===== src/rtl/temp_bcd_pkg.sv =====
// -----------------------------------------------------------------------------
// temp_bcd_pkg
// Shared constants for the binary-to-BCD temperature converter:
//   - FSM state encodings (IDLE, SHIFT, DONE)
//   - iteration count of the double-dabble loop
//   - number of BCD scratch digits and the add-3 threshold
// -----------------------------------------------------------------------------
package temp_bcd_pkg;

    // FSM state encodings
    localparam logic [1:0] ST_IDLE  = 2'd0;
    localparam logic [1:0] ST_SHIFT = 2'd1;
    localparam logic [1:0] ST_DONE  = 2'd2;

    // One iteration per bit of the 8-bit operand
    localparam int         ITERATIONS     = 8;
    localparam logic [3:0] LAST_ITER      = 4'(ITERATIONS - 1);

    // Scratch holds hundreds, tens and ones
    localparam int         BCD_DIGITS     = 3;
    localparam int         BCD_W          = 4 * BCD_DIGITS;

    // A digit at or above this value overflows past 9 once doubled
    localparam logic [3:0] ADD3_THRESHOLD = 4'd5;

endpackage : temp_bcd_pkg


===== src/rtl/bcd_add3.sv =====
// -----------------------------------------------------------------------------
// bcd_add3
// Purely combinational double-dabble digit correction: adds 3 to a BCD digit
// that is >= 5 so that the following left shift carries correctly into the
// next decimal digit.
// Ports:
//   i_digit  in   4  BCD digit before correction
//   o_digit  out  4  corrected BCD digit
// -----------------------------------------------------------------------------
module bcd_add3
    import temp_bcd_pkg::*;
(
    input  logic [3:0] i_digit,
    output logic [3:0] o_digit
);

    assign o_digit = (i_digit >= ADD3_THRESHOLD) ? i_digit + 4'd3 : i_digit;

endmodule : bcd_add3


===== src/rtl/temp_bcd_converter.sv =====
// -----------------------------------------------------------------------------
// temp_bcd_converter
// Converts an 8-bit unsigned temperature into two packed BCD digits for the
// 7-segment display stage using a sequential double-dabble (one bit per clock).
// Values of 100 or more saturate to SAT_BCD and raise overRange.
// Ports:
//   sysCLK       in   1  system clock, rising edge
//   resetN       in   1  synchronous active-low reset
//   tempBinary   in   8  binary temperature, sampled when a start is accepted
//   start        in   1  conversion request, honoured only in IDLE
//   clear        in   1  synchronous clear of held result, aborts conversion
//   busy         out  1  conversion in progress (SHIFT or DONE)
//   done         out  1  one-cycle pulse: new result on decimalTemp
//   overRange    out  1  held result was saturated
//   decimalTemp  out  8  packed BCD {tens, ones}
//   display      out  1  display enable, high once a valid result is held
// Latency: start sampled at edge k -> done/decimalTemp valid after edge k+9.
// -----------------------------------------------------------------------------
module temp_bcd_converter
    import temp_bcd_pkg::*;
#(
    parameter logic [7:0] SAT_BCD = 8'h99
) (
    input  logic       sysCLK,
    input  logic       resetN,
    input  logic [7:0] tempBinary,
    input  logic       start,
    input  logic       clear,
    output logic       busy,
    output logic       done,
    output logic       overRange,
    output logic [7:0] decimalTemp,
    output logic       display
);

    logic [1:0]       r_state;
    logic [7:0]       r_operand;
    logic [BCD_W-1:0] r_scratch;
    logic [3:0]       r_count;
    logic             r_busy;
    logic             r_done;
    logic             r_over;
    logic [7:0]       r_decimal;
    logic             r_display;

    logic [BCD_W-1:0] w_scratch_adj;

    // One add-3 corrector per scratch digit (ones, tens, hundreds)
    for (genvar g = 0; g < BCD_DIGITS; g++) begin : g_add3
        bcd_add3 u_add3 (
            .i_digit (r_scratch[4*g +: 4]),
            .o_digit (w_scratch_adj[4*g +: 4])
        );
    end

    // NOTE: sequential state uses non-blocking (<=) so every register samples
    // the pre-edge values; blocking here would chain the shift within one edge.
    always_ff @(posedge sysCLK) begin
        if (!resetN) begin
            r_state   <= ST_IDLE;
            r_operand <= '0;
            r_scratch <= '0;
            r_count   <= '0;
            r_busy    <= 1'b0;
            r_done    <= 1'b0;
            r_over    <= 1'b0;
            r_decimal <= '0;
            r_display <= 1'b0;
        end else if (clear) begin
            // Clear aborts any conversion and discards a simultaneous start
            r_state   <= ST_IDLE;
            r_busy    <= 1'b0;
            r_done    <= 1'b0;
            r_over    <= 1'b0;
            r_decimal <= '0;
            r_display <= 1'b0;
        end else begin
            r_done <= 1'b0;
            case (r_state)
                ST_IDLE: begin
                    if (start) begin
                        r_operand <= tempBinary;
                        r_scratch <= '0;
                        r_count   <= '0;
                        r_state   <= ST_SHIFT;
                        r_busy    <= 1'b1;
                    end
                end
                ST_SHIFT: begin
                    // Correct digits first, then shift {scratch, operand} left
                    {r_scratch, r_operand} <= {w_scratch_adj[BCD_W-2:0], r_operand, 1'b0};
                    r_count <= r_count + 4'd1;
                    if (r_count == LAST_ITER) begin
                        r_state <= ST_DONE;
                    end
                end
                ST_DONE: begin
                    // Nonzero hundreds digit cannot be shown on two digits
                    if (r_scratch[11:8] != 4'd0) begin
                        r_decimal <= SAT_BCD;
                        r_over    <= 1'b1;
                    end else begin
                        r_decimal <= r_scratch[7:0];
                        r_over    <= 1'b0;
                    end
                    r_display <= 1'b1;
                    r_done    <= 1'b1;
                    r_state   <= ST_IDLE;
                    r_busy    <= 1'b0;
                end
                default: begin
                    r_state <= ST_IDLE;
                    r_busy  <= 1'b0;
                end
            endcase
        end
    end

    assign busy        = r_busy;
    assign done        = r_done;
    assign overRange   = r_over;
    assign decimalTemp = r_decimal;
    assign display     = r_display;

endmodule : temp_bcd_converter


===== config.mk =====
export PLATFORM = ihp-sg13g2
export DESIGN_NAME = temp_bcd_converter
export DESIGN_NICKNAME = d
export VERILOG_FILES = /design/src/rtl/temp_bcd_pkg.sv /design/src/rtl/bcd_add3.sv /design/src/rtl/temp_bcd_converter.sv
export SDC_FILE = /design/constraint.sdc
export NUM_CORES = 1
export LEC_CHECK = 0
export BUFFER_PORTS_ARGS = -buffer_cell sg13g2_buf_4
export CAP_MARGIN = 20
export CORE_ASPECT_RATIO = 0.8
export CORE_MARGIN = 22
export CORE_UTILIZATION = 51
export DETAILED_ROUTE_END_ITERATION = 12
export HOLD_SLACK_MARGIN = 0.12
export MAX_ROUTING_LAYER = Metal4
export PLACE_DENSITY_LB_ADDON = 0.05
export SKIP_LAST_GASP = 1
export SLEW_MARGIN = 30
export SYNTH_ARGS = -nofsm -noshare
export SYNTH_HDL_FRONTEND = slang
export SYNTH_SLANG_ARGS = --single-unit

===== constraint.sdc =====
create_clock -name sysCLK -period 0.9 [get_ports sysCLK]
set_input_delay 0.135 -clock sysCLK [delete_from_list [all_inputs] [get_ports sysCLK]]
set_output_delay 0.135 -clock sysCLK [all_outputs]
set_load 0.01 [all_outputs]

==> results of run 1 <==
[worst max-delay path by stage]
| stage | cells past startpoint | startpoint | endpoint |
|---|---|---|---|
| floorplan | 5 | r_state[1] | r_scratch[0] |
| global placement | 4 | r_state[1] | r_scratch[0] |
| detailed placement | 5 | r_state[1] | r_operand[3] |
| CTS | 6 | r_state[0] | r_scratch[3] |
| global route | 5 | r_scratch[11] | decimalTemp[6] |
| finish | 5 | r_scratch[11] | decimalTemp[1] |
[cells in the final DEF (no fill, tap or decap), drive strengths merged]
master       count
and2             4
nand3            2
xnor2            2
or2              5
nand2           20
o21ai           25
dlygate4sd3      8
a221oi           5
a21o             1
buf             61
nor4             5
a21oi           24
inv             15
a22oi            7
nor3             4
mux2             2
dfrbpq          38
nand2b           5
nor2b            2
nor2            19
or4              2
and3             1
tiehi           38
[final cells by class]
type | count | share of cell area, %
Multi-Input combinational cell | 135 | 29.6
Sequential cell | 38 | 41.6
Clock buffer | 9 | 2.92
Timing Repair Buffer | 60 | 17.9
Tie cell | 38 | 6.16
Inverter | 13 | 1.58
Clock inverter | 2 | 0.243
[timing repair]
action	CTS	global route
hold buffers	8	0
pin swaps	0	9
setup endpoints to repair	1	24
resized for setup	2	13
setup buffers	0	3
hold endpoints to repair	9	0
[per-layer routing]
metal	track usage [%]	up-vias	part of all wire, %
Metal2	13.9	641	58
Metal1	-	873	-
Metal5	-	-	0
Metal4	0	0	1.8
Metal3	8.42	12	40
[where the power goes]
| group | internal, mW | total [mW] | switching, mW |
|---|---|---|---|
| sequential | 2.32 | 2.33 | 0.0115 |
| clock | 0.372 | 0.735 | 0.363 |
| combinational | 0.0995 | 0.198 | 0.0982 |
| total | 2.79 | 3.26 | 0.472 |
[registers in the layout, summed over array words and instances (netlist names)]
register	flops
display	1
r_state	2
busy	1
r_scratch	12
overRange	1
decimalTemp	8
done	1
r_count	4
r_operand	8
[logic make-up after synthesis]
| group | Yosys count | share of synthesized area (%) |
|---|---|---|
| xor+xnor | 2 | 0.880 |
| mux | 2 | 1.10 |
| flops | 38 | 56.4 |
| compound gates | 62 | 18.4 |
| buf+inv | 21 | 4.51 |
| simple gates | 69 | 18.5 |
| other cells | 1 | 0.220 |
[worst max-delay path: cells and delay by family (launching register included)]
family          cells  cell delay (ns)
flops               1             0.18
buf+inv             1             0.13
simple gates        3             0.39
compound gates      1             0.06
[through the flow]
stage               power (mW)  setup WS [ns]  instances  TNS (ns)
floorplan                 2.44         0.0260        232         0
global placement          2.51         0.0399        273         0
detailed placement        2.52         0.0146        273         0
CTS                       3.27        0.00442        292         0
global route              3.37        -0.0399        295    -0.193
finish                    3.26         0.0118        295         0
==> impl_metrics.ini, run 1 <==
[sta]
setup_viol = 0
worstMarginPinSlew_ns = 0.184
post-route-period-util_pct = 98.7
hold-worst-slack_ns = 0.141
slew-limit-headroom_pct = 92.6
drv_slew = 0
finalHoldViolations = 0
timing.clock.skew_ns = 0.00638
fmax_mhz = 1130
setup_repair_after_global_routing_missed_its_margin = yes
max_fanout_violation_count = 0
fin_crit_ns = 0.888

[cts]
cts.path.max_buffers = 2
clockRootBuffer = sg13g2_buf_4
worst_skew_pair.late_latency_ns = 0.22
cts-buffers-inserted = 9
tritoncts = done
clock_sinks = 38
cts-htree-levels = 3
worst_setup_hold_path_clk_slew_ns = 0.04

[layout]
layout.core_utilization_pct = 73.4
layout.nets = 307
regArea_um2 = 1870
antennaDiodeCount = 0
fillCellCount = 279
syn_to_final_growth_pct = 35.8
final_cell_area_um2 = 4480
multi_input_comb_area_um2 = 1330
final_layout_size_suffix_gt1_share_pct = 20.3

[route]
postRouteWirelength_um = 5760
drc_errors = 0
route.metal4.wl_um = 102
via_per_inst = 5.17
total_iterations_of_the_first_detailed_routing_run = 4
drt_iter0_drc = 69
route.metal3.wl_um = 2310
num_vias = 1526
detail_route.wirelength.metal2_um = 3350
drt.antenna.violating_nets = 0
route.detailed.wl_per_inst_um = 19.5

[grt]
gr-usage-all-layers_pct = 7.53
grt_pass1_vias = 1616
grt_overflow = 0
grt_antenna_before_repair = 0
grt_first_pass_wirelength_um = 9530
grt_max_degree = 9

[synthesis]
netlist_instances = 195
synth_seq_cells = 38
synth_area_um2 = 3300
synthDominantAreaCellType = sg13g2_dfrbpq_1
synthTopCellsByArea = sg13g2_dfrbpq_1 56%, sg13g2_o21ai_1 6.9%, sg13g2_a21oi_1 6.6%
post_synth_most_frequent_cells = 38 x sg13g2_dfrbpq_1, 25 x sg13g2_o21ai_1, 24 x sg13g2_a21oi_1
yosysMostFrequentCell = sg13g2_dfrbpq_1
synth_top_cell_area_share_pct = 56.4
ys_dominant_reg_cell = sg13g2_dfrbpq_1
yosysUniqueCellTypes = 27
synth-seq-area-share_pct = 56.4
postSynthAreaPerCell_um2 = 16.9
synth_warnings = 1

[place]
gp_routability_congestion = 0.579
dpl_wire_length_um = 4200
numPortBuffers = 23
dpl_cell_area_um2 = 4090

[die]
start_util_pct = 54.0
row_count = 18
die_w_um = 134
core_region_area_um2 = 6110
floorplan.die.height_um = 116
well_tap_count = 0
num_io_pins = 24
dieArea_um2 = 15500

[worst_hold_path]
whs_endpoint = r_count[0]
whs_path_depth = 4
hold_start = clear
worstHoldPathType = in -> reg

[power]
power_density_nw_per_um2 = 728
ir_worst_vdd_uv = 10500
leakage_nw = 131

[worst_setup_path]
slowest_stage_cell_crit_path = sg13g2_nor4_2
setup.reg_to_reg.worst_slack_ns = 0.01
worst_r2r_path_cells = 5
worst_r2r_endpoint = decimalTemp[1]
reg2reg_from = r_scratch[11]
critical_path.max_fanout = 8
start_kind = flop
cp_data_arrival_time_ns = 0.99
critical_path.max_stage_delay_ns = 0.19
critical_path_required_ns = 1.00
critical_path.cell_chain = or2_1 -> nor4_2 -> buf_8 -> a22oi_1 -> nor2_1
timing.critical_path.to_type = flop
worst-setup-path-type = reg -> reg

[job]
drv_cap = 0

[status]
run_status = completed
Note: power is estimated with default switching activity, not from simulation.
==> run 2: changes to the inputs <==
CORE_UTILIZATION = 40   (was 51)
==> impl_metrics.ini, run 2 (synthesized netlist as in run 1, its figures left out) <==
[status]
run_status = completed

[layout]
multi_input_comb_area_um2 = 1320
top_register = r_scratch
syn_to_final_growth_pct = 34.7
commonest_cells_after_routing_fill_and_taps_aside = 38 x sg13g2_tiehi, 36 x sg13g2_dfrbpq_1, 34 x sg13g2_buf_4, 25 x sg13g2_o21ai_1, 23 x sg13g2_a21oi_1
antennaDiodeCount = 0
regArea_um2 = 1870
layout.nets = 309
fillCellCount = 473
layout.cells.most_common = sg13g2_tiehi
final_layout_size_suffix_gt1_share_pct = 19.5
largest_register_ffs = 12

[worst_setup_path]
worst_r2r_path_cells = 5
start_kind = flop
count_of_cell_instances_traversed_by_the_critical_path = 5
buf_inv_on_cp = 2
path_delay_family = simple AND/OR/NAND/NOR gates
critical_path.cell_chain = buf_2 -> nand2b_2 -> or2_2 -> buf_8 -> o21ai_1
critical_path_required_ns = 1.00
critical_path.max_stage_delay_ns = 0.20
cp_data_arrival_time_ns = 0.96
timing.critical_path.to_type = flop
critical_path.max_fanout = 6
slowest_stage_cell_crit_path = sg13g2_dfrbpq_2
worst-setup-path-type = reg -> reg

[sta]
drv_slew = 0
finalWorstSetupSlack_ns = 0.0413
setup_repair_after_global_routing_missed_its_margin = yes
fmax_mhz = 1160
fin_crit_ns = 0.859
max_fanout_violation_count = 0
slew-limit-headroom_pct = 93.1
post-route-period-util_pct = 95.4
finalHoldViolations = 0
summed_negative_setup_slack_over_all_endpoints_ns = 0
worstMarginPinSlew_ns = 0.174
setup_viol = 0
timing.clock.skew_ns = 0.00722

[route]
num_vias = 1524
postRouteWirelength_um = 5680
total_iterations_of_the_first_detailed_routing_run = 4
drt.antenna.violating_nets = 0
drt_iter0_drc = 36
route.detailed.wl_per_inst_um = 19.1
drc_errors = 0
via_per_inst = 5.13

[grt]
grt_first_pass_wirelength_um = 9550
grt_pass1_vias = 1647
gr-usage-all-layers_pct = 6.53
grt_antenna_before_repair = 0
grt_overflow = 0
grt_max_degree = 9

[worst_hold_path]
whs_path_depth = 4
worstHoldPathType = in -> reg

[die]
floorplan.die.height_um = 125
row_count = 21
core_region_area_um2 = 8040
dieArea_um2 = 18200
start_util_pct = 41.0
die_w_um = 146
num_io_pins = 24
well_tap_count = 0

[place]
dpl_wire_length_um = 4270
post-place-ws_ns = -0.0109
numPortBuffers = 23
gp_routability_congestion = 0.603

[cts]
cts.path.max_buffers = 2
tritoncts = done
cts-htree-levels = 3
worst_skew_pair.late_latency_ns = 0.23
cts-buffers-inserted = 9
clockRootBuffer = sg13g2_buf_4
worst_setup_hold_path_clk_slew_ns = 0.05
clock_sinks = 38

[power]
fin_total_pwr_mw = 3.26
ir_worst_vdd_uv = 5710
power_density_nw_per_um2 = 735
leakage_nw = 244

[job]
drv_cap = 0
==> run 2: final cells by class <==
type | count | area share [%]
sequential | 38 | 42.0
multi-input combinational | 135 | 29.8
timing repair buffer | 62 | 17.2
tie | 38 | 6.21
clock buffer | 9 | 2.94
inverter | 13 | 1.59
clock inverter | 2 | 0.245
==> run 2: path summary, 6_finish.rpt <==
check	from	end	slack, ns
min reg2reg	display	display	0.29
max reg2reg	r_state[0]	r_scratch[4]	0.04
min	clear	r_count[0]	0.14
max	r_state[0]	r_scratch[4]	0.04
==> run 2: power by group <==
group	switching [mW]	internal, mW
clock network	0.376	0.372
logic	0.0940	0.0928
registers	0.0115	2.32
total	0.481	2.78
==> run 2: timing repair <==
action	4_1_cts	5_1_grt
setup buffers	0	2
hold endpoints to repair	9	0
resized for setup	3	16
hold buffers	8	0
setup endpoints to repair	9	32
pin swaps	0	5
==> run 2: layer usage <==
layer	wire [um]	part of all wire, %	vias to the layer above	global-route usage (%)
Metal1	-	-	874	-
Metal2	3060	54	644	11.0
Metal3	2590	45	6	8.04
Metal4	36	0.63	0	0
Metal5	0	0	-	-
==> run 2: worst min-delay path, cell delays in order <==
cell	delay, ns
sg13g2_buf_4	0.08
sg13g2_nor3_1	0.04
sg13g2_a21oi_1	0.04
sg13g2_nor2_1	0.03
==> run 2: metrics by stage <==
| step | hold WS [ns] | std cells | utilization, % | instance area (um^2) |
|---|---|---|---|---|
| floorplan | 0.236 | 232 | - | 3570 |
| global placement | 0.278 | 276 | 50.5 | 4060 |
| detailed placement | 0.280 | 276 | 50.5 | 4060 |
| CTS | 0.124 | 295 | 54.1 | 4350 |
| global route | 0.153 | 297 | 55.2 | 4440 |
| finish | 0.139 | 297 | 55.2 | 4440 |
==> run 3: changes to the inputs <==
SYNTH_HIERARCHICAL = 1   (was default)
==> impl_metrics.ini, run 3 <==
[die]
die_w_um = 148
num_io_pins = 24
dieArea_um2 = 18900
floorplan.die.height_um = 127
core_region_area_um2 = 8230
well_tap_count = 0
row_count = 21
start_util_pct = 42.2

[layout]
layout.nets = 311
commonest_cells_after_routing_fill_and_taps_aside = 38 x sg13g2_tiehi, 36 x sg13g2_buf_4, 34 x sg13g2_dfrbpq_1, 30 x sg13g2_nor2_1, 20 x sg13g2_a21oi_1
final_cell_area_um2 = 4520
final_layout_size_suffix_gt1_share_pct = 23.4
layout.cells.most_common = sg13g2_tiehi
syn_to_final_growth_pct = 30.4
largest_register_ffs = 12
layout.core_utilization_pct = 55.0
fillCellCount = 450
regArea_um2 = 1870
top_register = r_scratch
multi_input_comb_area_um2 = 1440
antennaDiodeCount = 0

[grt]
grt_first_pass_wirelength_um = 9970
gr-usage-all-layers_pct = 6.78
grt_max_degree = 9
grt_overflow = 0
grt_pass1_vias = 1701
grt_antenna_before_repair = 0

[synthesis]
postSynthAreaPerCell_um2 = 17.2
synth_warnings = 6
netlist_instances = 202
synth_area_um2 = 3470

[sta]
post-route-period-util_pct = 98.5
timing.clock.skew_ns = 0.00284
slew-limit-headroom_pct = 92.5
max_fanout_violation_count = 0
fmax_mhz = 1130
finalWorstSetupSlack_ns = 0.0132
setup_viol = 0
finalHoldViolations = 0
drv_slew = 0
fin_crit_ns = 0.887
worstMarginPinSlew_ns = 0.188
setup_repair_after_global_routing_missed_its_margin = yes

[route]
num_vias = 1582
route.detailed.wl_per_inst_um = 20.5
drt.antenna.violating_nets = 0
drt_iter0_drc = 79
postRouteWirelength_um = 6120
drc_errors = 0
via_per_inst = 5.29
total_iterations_of_the_first_detailed_routing_run = 4

[worst_setup_path]
critical_path_required_ns = 1.00
reg2reg_from = r_state[1]
critical_path.max_fanout = 5
cp_data_arrival_time_ns = 0.99
start_kind = flop
timing.critical_path.to_type = flop
startpoint_of_the_most_critical_setup_path = r_state[1]
worst-setup-path-type = reg -> reg

[power]
power_frac_clock_pct = 23.0
switching_power_as_a_share_of_total_power_pct = 15.0
power_switching_mw = 0.489
fin_total_pwr_mw = 3.27
power_density_nw_per_um2 = 723
leakage_nw = 260
p_comb_share_pct = 5.8
cell_internal_power_mw = 2.78
power.sequential.fraction_pct = 71.2
ir_worst_vdd_uv = 8610

[worst_hold_path]
worstHoldPathType = in -> reg
hold_start = resetN

[cts]
worst_skew_pair.late_latency_ns = 0.22
cts-buffers-inserted = 9
clock_sinks = 38
cts-htree-levels = 3
clockRootBuffer = sg13g2_buf_4
cts.path.max_buffers = 2
worst_setup_hold_path_clk_slew_ns = 0.04
tritoncts = done
cts_hold_buffers = 6

[place]
numPortBuffers = 23
dpl_wire_length_um = 4640
gp_routability_congestion = 0.601
dpl_cell_area_um2 = 4170
post-place-ws_ns = -0.0526

[job]
drv_cap = 0

[status]
run_status = completed
run 3: per-layer routing:
| metal | GRT usage [%] | vias to the layer above | part of all wire (%) | wire, um |
|---|---|---|---|---|
| Metal1 | - | 884 | - | - |
| Metal4 | 0 | 0 | 1.1 | 70 |
| Metal5 | - | - | 0 | 0 |
| Metal2 | 10.9 | 684 | 49 | 3000 |
| Metal3 | 8.80 | 14 | 50 | 3050 |
run 3: layout make-up:
type	instances	area share (%)
timing repair buffer	57	16.0
tie	38	6.10
sequential	38	41.3
clock buffer	9	2.89
multi-input combinational	142	31.8
clock inverter	2	0.241
inverter	13	1.68
run 3: power groups by stage:
stage               Combinational [mW]  Clock [mW]  Sequential (mW)
floorplan                        0.104           0             2.35
global placement                 0.160           0             2.36
detailed placement               0.160           0             2.36
CTS                              0.183       0.786             2.33
global route                     0.210       0.844             2.33
finish                           0.189       0.753             2.33
run 3: critical path, cell delays in order, from the launching register on:
cell and delay (ns):
sg13g2_dfrbpq_2 0.20, sg13g2_nand2b_2 0.14, sg13g2_nor2_2 0.14, sg13g2_buf_1 0.10, sg13g2_nand4_1 0.11, sg13g2_a21oi_1 0.08
run 3: timing repair:
action / 4_1_cts / 5_1_grt
setup buffers: 1 / 2
setup endpoints to repair: 14 / 31
gates resized for setup: 5 / 15
pin swaps: 1 / 18
endpoints found under the hold margin: 9 / 5
run 3: final timing paths:
check / to / cells past startpoint / slack, ns
min: r_operand[0] / 2 / 0.1
max: r_count[2] / 5 / 0.01
min reg2reg: busy / 2 / 0.29
max reg2reg: r_count[2] / 5 / 0.01
run 3: metrics by stage:
stage / hold WS, ns / setup TNS (ns) / std cells
finish: 0.0962 / 0 / 299
global route: 0.0795 / -0.262 / 299
CTS: 0.0904 / 0 / 297
detailed placement: 0.285 / -0.312 / 279
global placement: 0.280 / -0.0312 / 279
floorplan: 0.236 / 0 / 239
